`src/rtl/regwr_arbiter.sv`:
```
// Round-robin scheduler for the single register-bank write port (ALU vs load).
// Define REGWR_FWD_EN to add the same-cycle write bypass compare outputs.
module regwr_arbiter #(
    parameter int unsigned NUM_REGS = 17,
    parameter int unsigned AW       = 5,
    parameter int unsigned DW       = 32
) (
    input  logic          clk,
    input  logic          rst,
    input  logic          alu_valid,
    input  logic [AW-1:0] alu_dest,
    input  logic [DW-1:0] alu_data,
    output logic          alu_ready,
    input  logic          ld_valid,
    input  logic [AW-1:0] ld_dest,
    input  logic [DW-1:0] ld_data,
    output logic          ld_ready,
`ifdef REGWR_FWD_EN
    input  logic [AW-1:0] fwd_rs,
    input  logic [AW-1:0] fwd_rt,
    output logic          fwd_hit1,
    output logic          fwd_hit2,
    output logic [DW-1:0] fwd_data,
`endif
    output logic          wrReg,
    output logic [AW-1:0] destReg,
    output logic [DW-1:0] wrData,
    output logic          bad_dest,
    output logic          last_grant
);

    logic          grant_alu;
    logic          grant_ld;
    logic          xfer;
    logic [AW-1:0] sel_dest;
    logic [DW-1:0] sel_data;
    logic          dest_zero;
    logic          dest_oob;

    // Readies are forced low during reset so nothing is accepted then.
    assign grant_alu = !rst && alu_valid && (!ld_valid || last_grant);
    assign grant_ld  = !rst && ld_valid && !grant_alu;
    assign alu_ready = grant_alu;
    assign ld_ready  = grant_ld;
    assign xfer      = grant_alu || grant_ld;

    always_comb begin
        sel_dest = alu_dest;
        sel_data = alu_data;
        if (grant_ld) begin
            sel_dest = ld_dest;
            sel_data = ld_data;
        end
    end

    assign dest_zero = (sel_dest == '0);
    assign dest_oob  = (32'(sel_dest) >= NUM_REGS);

    always_ff @(posedge clk or posedge rst) begin
        if (rst) begin
            wrReg      <= 1'b0;
            destReg    <= '0;
            wrData     <= '0;
            bad_dest   <= 1'b0;
            last_grant <= 1'b1;
        end else begin
            wrReg <= 1'b0;
            if (xfer) begin
                last_grant <= grant_ld;
                if (dest_oob) begin
                    bad_dest <= 1'b1;
                end else if (!dest_zero) begin
                    wrReg   <= 1'b1;
                    destReg <= sel_dest;
                    wrData  <= sel_data;
                end
            end
        end
    end

`ifdef REGWR_FWD_EN
    assign fwd_hit1 = wrReg && (destReg == fwd_rs) && (fwd_rs != '0);
    assign fwd_hit2 = wrReg && (destReg == fwd_rt) && (fwd_rt != '0);
    assign fwd_data = wrData;
`endif

endmodule

```
`config.mk`:
```
export PLATFORM = asap7
export DESIGN_NAME = regwr_arbiter
export DESIGN_NICKNAME = d
export VERILOG_FILES = /design/src/rtl/regwr_arbiter.sv
export SDC_FILE = /design/constraint.sdc
export NUM_CORES = 1
export LEC_CHECK = 0
export BUFFER_PORTS_ARGS = -buffer_cell BUFx4_ASAP7_75t_R
export CORE_MARGIN = 1.2
export CORE_UTILIZATION = 45
export CORNER = TC
export DETAILED_ROUTE_END_ITERATION = 10
export PLACE_DENSITY = 0.76
export SETUP_SLACK_MARGIN = 50.0
export SLEW_MARGIN = 10
export SYNTH_ARGS = -nofsm -noshare
export SYNTH_HDL_FRONTEND = slang
export SYNTH_SLANG_ARGS = --single-unit
```
`constraint.sdc`:
```
# times in ps, capacitances in fF
create_clock -name clk -period 345 [get_ports clk]
set_input_delay 17.25 -clock clk [delete_from_list [all_inputs] [get_ports clk]]
set_output_delay 17.25 -clock clk [all_outputs]
set_load 2 [all_outputs]
```
==> results of run 1 <==
[power breakdown]
| group | total [mW] | leakage (nW) | internal, mW | switching [mW] |
|---|---|---|---|---|
| Clock | 0.0942 | 1.19 | 0.0487 | 0.0455 |
| Sequential | 0.174 | 7.46 | 0.165 | 0.00909 |
| Combinational | 0.203 | 37.1 | 0.121 | 0.0826 |
| Total | 0.471 | 45.8 | 0.334 | 0.137 |
[timing repair]
item,CTS,global route
setup endpoints to repair,38,39
pin swaps,4,3
cloned,11,0
setup buffers,7,1
gates resized for setup,34,0
hold buffers,0,2
hold endpoints to repair,0,2
[metal layers]
metal | track usage, % | vias to the layer above | share of wire, %
M7 | 0 | - | 0
M6 | 0 | 0 | 0
M5 | 4.54 | 2 | 8.6
M4 | 3.87 | 70 | 14
M3 | 16.3 | 251 | 43
M2 | 20.7 | 1552 | 35
M1 | - | 1115 | -
[final timing paths]
path                                    to  slack [ps]  cells after the start
min in group asynchronous       destReg[0]           6                      3
worst min-delay path            wrData[21]           4                      3
worst max-delay path             wrData[6]          19                      8
worst min register to register    bad_dest          67                      2
max in group asynchronous       last_grant         280                      3
worst max register to register   wrData[6]          19                      8
[worst max-delay path, stage by stage, from the launching register on]
cell,delay [ps]
DFFASRHQNx1,74
INVx4,12
AO211x2,38
INVx3,18
AND2x4,22
OR5x2,59
NAND2x2,32
BUFx12f,27
OA21x2,23
[cell families after synthesis]
group / share of synthesized area (%)
AOI/OAI and AO/OA: 28.9
other: 0.128
and+or+nand+nor: 13.1
DFF: 44.3
buffers and inverters: 13.6
[sequential cells by signal, summed over array words and instances (netlist names)]
signal / cells
destReg: 5
wrData: 32
wrReg: 1
last_grant: 1
bad_dest: 1
[cells in the final DEF (no fill, tap or decap), types with 3 or more instances in the layout]
cell type,netlist,routed
AND2x2,38,38
AO21x1,3,3
AO221x1,37,36
BUFx12f,5,4
BUFx2,11,7
BUFx3,0,10
BUFx4,1,120
BUFx6f,3,11
DFFASRHQNx1,40,40
INVx1,42,42
NAND2x2,1,3
OA21x2,37,37
TIEHIx1,1,40
[layout make-up]
type | instances | area (µm²)
inverters | 44 | 2.00
multi-input cells | 130 | 14.7
fillers | 391 | 19.8
well taps | 62 | 1.81
repair buffers | 149 | 16.2
clock buffers | 8 | 0.948
tie cells | 40 | 1.75
flip-flops and latches | 40 | 15.2
==> impl_metrics.json, run 1 <==
{
  "m4WireLength_um": 131,
  "synth_cell_types": 24,
  "min_path_type": "in2reg",
  "synth_top_flop_cell": "DFFASRHQNx1",
  "end_kind": "flip-flop",
  "cts_buffers": 5,
  "core_um2": 72.3,
  "grt_setup_unrepaired": "yes",
  "num_vias": 2990,
  "leakage_nw": 45.8,
  "ctsHtreeMaxLevel": 2,
  "synth_warnings": 1,
  "drt_pass1_iterations": 5,
  "status": "finished, final reports clean",
  "clock_skew_ps": 5.04,
  "synth_area_leaders": "DFFASRHQNx1 (44%), AO221x1 (16%), OA21x2 (11%), AND2x2 (9.7%), INVx1 (5.4%)",
  "crit_required_ps": 382,
  "rows": 31,
  "fin_cells": 473,
  "grt.total_usage_pct": 9.18,
  "postRouteAntennaNets": 0,
  "hold_viol": 0,
  "area_growth_pct": 53.3,
  "dp_hpwl_um": 626,
  "yosysTopAreaCell": "DFFASRHQNx1",
  "route.m3.wl_um": 397,
  "port_buffers": 119,
  "timing.final.ws_setup_ps": 18.7,
  "post-place-ws_ps": 5.39,
  "arrival_ps": 364,
  "setup_viol": 0,
  "wl_per_cell_um": 1.97,
  "post-route-period-util_pct": 94.6,
  "wirelength_m2_um": 323,
  "drc": 0,
  "max-cap-violations": 0,
  "synth_common_cells": "INVx1 (42), DFFASRHQNx1 (40), AND2x2 (38), AO221x1 (37), OA21x2 (37)",
  "io_pins": 120,
  "yosysTopAreaCellShare_pct": 44.3,
  "grt_pass1_vias": 2841,
  "worstSetupPathType": "reg2reg",
  "grt_pass1_wl_um": 1440,
  "insertion_delay_ps": 53,
  "p_per_area_nw_per_um2": 8970,
  "tightest_slew_ps": 131,
  "postSynthAreaPerCell_um2": 0.146,
  "clockRootBuffer": "BUFx2",
  "crit_start": "last_grant",
  "dieHeight_um": 11.1,
  "wirelength_um": 932,
  "ys_seq_area_share_pct": 44.3,
  "tns_ps": 0,
  "fmax_mhz": 3060,
  "die_w_um": 11.1,
  "hold_path.startpoint": "ld_data[21]",
  "slew_viol_final": 0,
  "initial_utilization_pct": 47.4,
  "cts_tree": "done",
  "dieArea_um2": 124,
  "grt_overflow": 0,
  "clockBufferDepth": 2,
  "irDropWorstVdd_mv": 2.89,
  "dpl-instance-area_um2": 48.3,
  "viasPerCell": 6.32,
  "nets": 488,
  "dp.cells": 444,
  "post-route-cell-area_um2": 52.5,
  "cp_max_fo": 12,
  "syn_area_um2": 34.3,
  "post-route-util_pct": 72.6,
  "timing.slew.headroom_pct": 59.2,
  "ys_async_sr_fraction_pct": 100,
  "power_uw": 471,
  "gp_congestion": 0.528,
  "cp-start-kind": "flip-flop",
  "clock-sinks": 40,
  "yosys_register_bits": 40,
  "num_antenna_cells": 0,
  "layout_min_cycle_time_ps": 326,
  "yosysMostFrequentCell": "INVx1",
  "rr_startpoint": "last_grant",
  "worst_hold_slack_ps": 4.07,
  "drive_gt1_share_pct": 59.6,
  "syn_inst": 234,
  "drt_iter0_drc": 129,
  "clk_pin_slew_ps": 38,
  "grt_max_degree": 41
}
Power figures use the tool's default switching activity.
==> inputs of run 2 (changes only) <==
--- a/config.mk
+++ b/config.mk
@@ -6,7 +6,7 @@
 export NUM_CORES = 1
 export LEC_CHECK = 0
 export BUFFER_PORTS_ARGS = -buffer_cell BUFx4_ASAP7_75t_R
-export CORE_MARGIN = 1.2
+export CORE_MARGIN = 2.5
 export CORE_UTILIZATION = 45
 export CORNER = TC
 export DETAILED_ROUTE_END_ITERATION = 10
==> impl_metrics.json, run 2 (synthesized netlist as in run 1, its figures left out) <==
{
  "fmax_mhz": 3070,
  "num_vias": 2955,
  "multi_input_area_um2": 14.4,
  "irDropWorstVdd_mv": 2.09,
  "reg_top3": "wrData: 32 flops, destReg: 5 flops",
  "rows": 31,
  "dieHeight_um": 13.7,
  "drt_iter0_drc": 113,
  "worstSetupPathType": "reg2reg",
  "max-cap-violations": 0,
  "grt_max_degree": 41,
  "crit_start": "last_grant",
  "post-place-ws_ps": 11.3,
  "crit_required_ps": 382,
  "insertion_delay_ps": 54,
  "cts_tree": "done",
  "fillers": 403,
  "tightest_slew_ps": 130,
  "regMostFlops": "wrData",
  "layout_min_cycle_time_ps": 325,
  "p_per_area_nw_per_um2": 8780,
  "clockBufferDepth": 2,
  "most-common-layout-cells": "BUFx4 (120), INVx1 (42), DFFASRHQNx1 (40), TIEHIx1 (40), AND2x2 (38)",
  "largest_reg_flops": 32,
  "viasPerCell": 6.17,
  "seqCellArea_um2": 15.2,
  "tns_ps": 0,
  "crit_end": "wrData[3]",
  "io_pins": 120,
  "m4WireLength_um": 175,
  "grt_setup_unrepaired": "yes",
  "reg2regPathDepth": 8,
  "end_kind": "flip-flop",
  "grt_pass1_wl_um": 1550,
  "r2r-end": "wrData[3]",
  "hold_viol": 0,
  "dp_hpwl_um": 816,
  "grt.total_usage_pct": 6.48,
  "area_growth_pct": 50.8,
  "arrival_ps": 363,
  "ctsHtreeMaxLevel": 2,
  "num_antenna_cells": 0,
  "initial_utilization_pct": 47.4,
  "wirelength_um": 1040,
  "leakage_nw": 42.1,
  "slew_viol_final": 0,
  "die_w_um": 13.7,
  "min_path_type": "in2reg",
  "cp-start-kind": "flip-flop",
  "cts_buffers": 5,
  "postRouteAntennaNets": 0,
  "nets": 494,
  "final_common_cell": "BUFx4",
  "route.m3.wl_um": 456,
  "clock_skew_ps": 4.94,
  "drive_gt1_share_pct": 59.5,
  "wl_per_cell_um": 2.17,
  "cp_max_fo": 26,
  "timing.slew.headroom_pct": 59.3,
  "clock-sinks": 40,
  "grt_overflow": 0,
  "clk_pin_slew_ps": 38,
  "clockRootBuffer": "BUFx2",
  "post-route-period-util_pct": 94.3,
  "timing.final.ws_setup_ps": 19.7,
  "dieArea_um2": 188,
  "rr_startpoint": "last_grant",
  "setup_viol": 0,
  "gp_congestion": 0.526,
  "r2r_setup_slack_ps": 20,
  "wirelength_m2_um": 313,
  "port_buffers": 119,
  "drc": 0,
  "core_um2": 72.3,
  "grt_pass1_vias": 2772,
  "status": "finished, final reports clean",
  "drt_pass1_iterations": 4
}
run 2: changes by cell type in the layout (fill, tap and decap cells not counted), sizes merged:
cell	previous run	this run
BUF	157	163
INV	44	45
AO221	38	37
run 2: how the worst min path moves through the flow:
stage / from / endpoint / slack (ps) / cells after the start
2_1_floorplan: ld_dest[0] / destReg[0] / 46 / 2
3_3_place_gp: bad_dest / bad_dest / 67 / 2
3_5_place_dp: bad_dest / bad_dest / 68 / 2
4_1_cts: ld_data[23] / wrData[23] / 0.04 / 3
5_1_grt: ld_data[19] / wrData[19] / 0.02 / 3
6_report: ld_data[15] / wrData[15] / 4 / 3
run 2: critical path: stages, from the launching register on:
cell	delay (ps)
DFFASRHQNx1	74
INVx4	12
AO211x2	41
BUFx3	25
NOR2x1	8
OR5x2	65
NAND2x2	23
BUFx12f	26
OA21x2	26
run 2: per-stage QoR:
step | instances | total power [mW] | util [%] | hold slack (ps) | cell area (µm²)
after detailed placement | 446 | 0.376 | 66.9 | 68.4 | 48.4
after global routing | 479 | 0.471 | 71.4 | 0.0158 | 51.7
after floorplan | 273 | 0.292 | - | 45.9 | 36.1
after global placement | 446 | 0.374 | 66.9 | 67.5 | 48.4
after CTS | 459 | 0.453 | 69.4 | 0.0394 | 50.2
final | 479 | 0.454 | 71.4 | 3.88 | 51.7
run 2: layout make-up:
cell class / count / share of cell area, %
repair buffers: 156 / 30.6
multi-input cells: 129 / 27.9
clock inverters: 1 / 0.169
flip-flops and latches: 40 / 29.4
well taps: 62 / 3.50
clock buffers: 7 / 1.19
tie cells: 40 / 3.39
inverters: 44 / 3.90
run 2: timing repair:
| item | in CTS | in global routing |
|---|---|---|
| endpoints found under the hold margin | 0 | 17 |
| cloned | 1 | 0 |
| setup buffers | 4 | 3 |
| hold buffers | 0 | 17 |
| pin swaps | 0 | 0 |
| resized for setup | 13 | 0 |
| endpoints found under the setup margin | 39 | 39 |
run 2: where the power goes:
part | total [mW] | switching, mW | internal (mW)
sequential | 0.174 | 0.00917 | 0.165
combinational | 0.206 | 0.0842 | 0.121
clock | 0.0743 | 0.0456 | 0.0287
run 2: metal layers:
| layer | vias to the layer above | track usage [%] | share of wire, % |
|---|---|---|---|
| M3 | 266 | 11.8 | 44 |
| M7 | - | 0 | 0 |
| M6 | 0 | 0 | 0 |
| M5 | 0 | 3.84 | 9.0 |
| M4 | 63 | 4.50 | 17 |
| M2 | 1503 | 12.0 | 30 |
| M1 | 1123 | - | - |
==> inputs of run 3 (changes only) <==
--- a/config.mk
+++ b/config.mk
@@ -11,8 +11,7 @@
 export CORNER = TC
 export DETAILED_ROUTE_END_ITERATION = 10
 export PLACE_DENSITY = 0.76
-export SETUP_SLACK_MARGIN = 50.0
-export SLEW_MARGIN = 10
+export SLEW_MARGIN = 5
 export SYNTH_ARGS = -nofsm -noshare
 export SYNTH_HDL_FRONTEND = slang
 export SYNTH_SLANG_ARGS = --single-unit
==> impl_metrics.json, run 3 (synthesized netlist as in run 1, its figures left out) <==
{
  "status": "finished, final reports clean",
  "worstSetupPathType": "reg2reg",
  "drive_gt1_share_pct": 57.1,
  "grt_overflow": 0,
  "core_um2": 72.3,
  "max-cap-violations": 0,
  "route.m3.wl_um": 403,
  "cp-start-kind": "flip-flop",
  "num_vias": 2901,
  "grt_pass1_wl_um": 1520,
  "drt_iter0_drc": 143,
  "postCtsSetupRepairBufs": 0,
  "p_per_area_nw_per_um2": 8980,
  "port_buffers": 119,
  "dp_hpwl_um": 798,
  "drc": 0,
  "clock-sinks": 40,
  "min_path_type": "in2reg",
  "timing.final.ws_setup_ps": 8.24,
  "layout_min_cycle_time_ps": 337,
  "tightest_slew_ps": 132,
  "wirelength_um": 1000,
  "num_antenna_cells": 0,
  "grt_pass1_vias": 2684,
  "clk_pin_slew_ps": 36,
  "cts_buffers": 5,
  "fillers": 403,
  "reg_top3": "wrData: 32 flops, destReg: 5 flops",
  "crit_required_ps": 395,
  "crit_chain": "INVx4, AO211x2, INVx3, AND2x4, OR5x2, BUFx6f, AO221x1, OA21x2",
  "post-place-ws_ps": 20.6,
  "die_w_um": 13.7,
  "drt_pass1_iterations": 4,
  "grt_setup_unrepaired": "no",
  "viasPerCell": 6.36,
  "seqCellArea_um2": 15.2,
  "grt_max_degree": 41,
  "postRouteAntennaNets": 0,
  "timing.slew.headroom_pct": 58.9,
  "cts_tree": "done",
  "clockRootBuffer": "BUFx2",
  "arrival_ps": 387,
  "cp_slowest_stage_delay_ps": 73,
  "area_growth_pct": 43.8,
  "hold_viol": 0,
  "dieHeight_um": 13.7,
  "wirelength_m2_um": 320,
  "gp_congestion": 0.520,
  "slew_viol_final": 0,
  "final_common_cell": "BUFx4",
  "grt.total_usage_pct": 6.32,
  "dieArea_um2": 188,
  "most-common-layout-cells": "BUFx4 (119), INVx1 (42), DFFASRHQNx1 (40), TIEHIx1 (40), AND2x2 (38)",
  "slowest_stage": "DFFASRHQNx1",
  "post-route-period-util_pct": 97.6,
  "clockBufferDepth": 2,
  "wl_per_cell_um": 2.20,
  "m4WireLength_um": 169,
  "multi_input_area_um2": 14.4,
  "end_kind": "flip-flop",
  "largest_reg_flops": 32,
  "regMostFlops": "wrData",
  "setup_viol": 0,
  "clock_skew_ps": 3.92,
  "initial_utilization_pct": 47.4,
  "insertion_delay_ps": 52,
  "leakage_nw": 38.5,
  "tns_ps": 0,
  "ctsHtreeMaxLevel": 2,
  "rows": 31,
  "io_pins": 120,
  "nets": 472,
  "cp_max_fo": 37,
  "fmax_mhz": 2970,
  "irDropWorstVdd_mv": 2.00
}
run 3: stage by stage:
stage               hold WS [ps]  power [mW]  area [µm²]  utilization [%]  cells
finish                      5.37       0.442        49.3             68.1    456
global route               0.169       0.460        49.3             68.1    456
CTS                         2.72       0.446        48.9             67.6    451
detailed placement          69.0       0.376        48.3             66.7    444
global placement            68.0       0.374        48.3             66.7    444
floorplan                   45.9       0.291        36.0                -    273
run 3: power breakdown:
group          internal [mW]  switching (mW)  total (mW)
combinational          0.114          0.0820       0.196
clock                 0.0298          0.0423      0.0721
sequential             0.165         0.00891       0.174
total                  0.309           0.133       0.442
run 3: cell type report:
cell class / count / area share (%)
multi-input combinational: 129 / 29.2
tap: 62 / 3.67
clock buffer: 7 / 1.30
timing repair buffer: 134 / 27.4
sequential: 40 / 30.8
inverter: 44 / 4.05
tie: 40 / 3.55
run 3: critical path: cells and delay by family (launching register included):
kind / cells / cell delay (ps)
flip-flops: 1 / 73
AO/OA/AOI/OAI: 3 / 99
AND/OR/NAND/NOR: 2 / 83
buffers and inverters: 3 / 63
run 3: path summary, 6_finish.rpt:
kind	endpoint	cells after the start	start	slack, ps
hold reg to reg	bad_dest	2	bad_dest	68
hold / removal	wrData[21]	3	ld_data[21]	5
min in group asynchronous	bad_dest	3	rst	10
setup / recovery	wrData[15]	8	last_grant	8
setup reg to reg	wrData[15]	8	last_grant	8
max in group asynchronous	last_grant	3	rst	276
run 3: routing by layer:
metal	part of all wire, %	track usage [%]	vias to the layer above
M7	0	0	-
M6	0	0	0
M2	32	12.4	1484
M1	-	-	1078
M3	40	10.4	259
M5	11	4.24	0
M4	17	4.56	80
run 3: timing repair:
| item | CTS | global route |
|---|---|---|
| hold buffers | 0 | 5 |
| hold endpoints to repair | 0 | 5 |
| gates resized for setup | 0 | 0 |
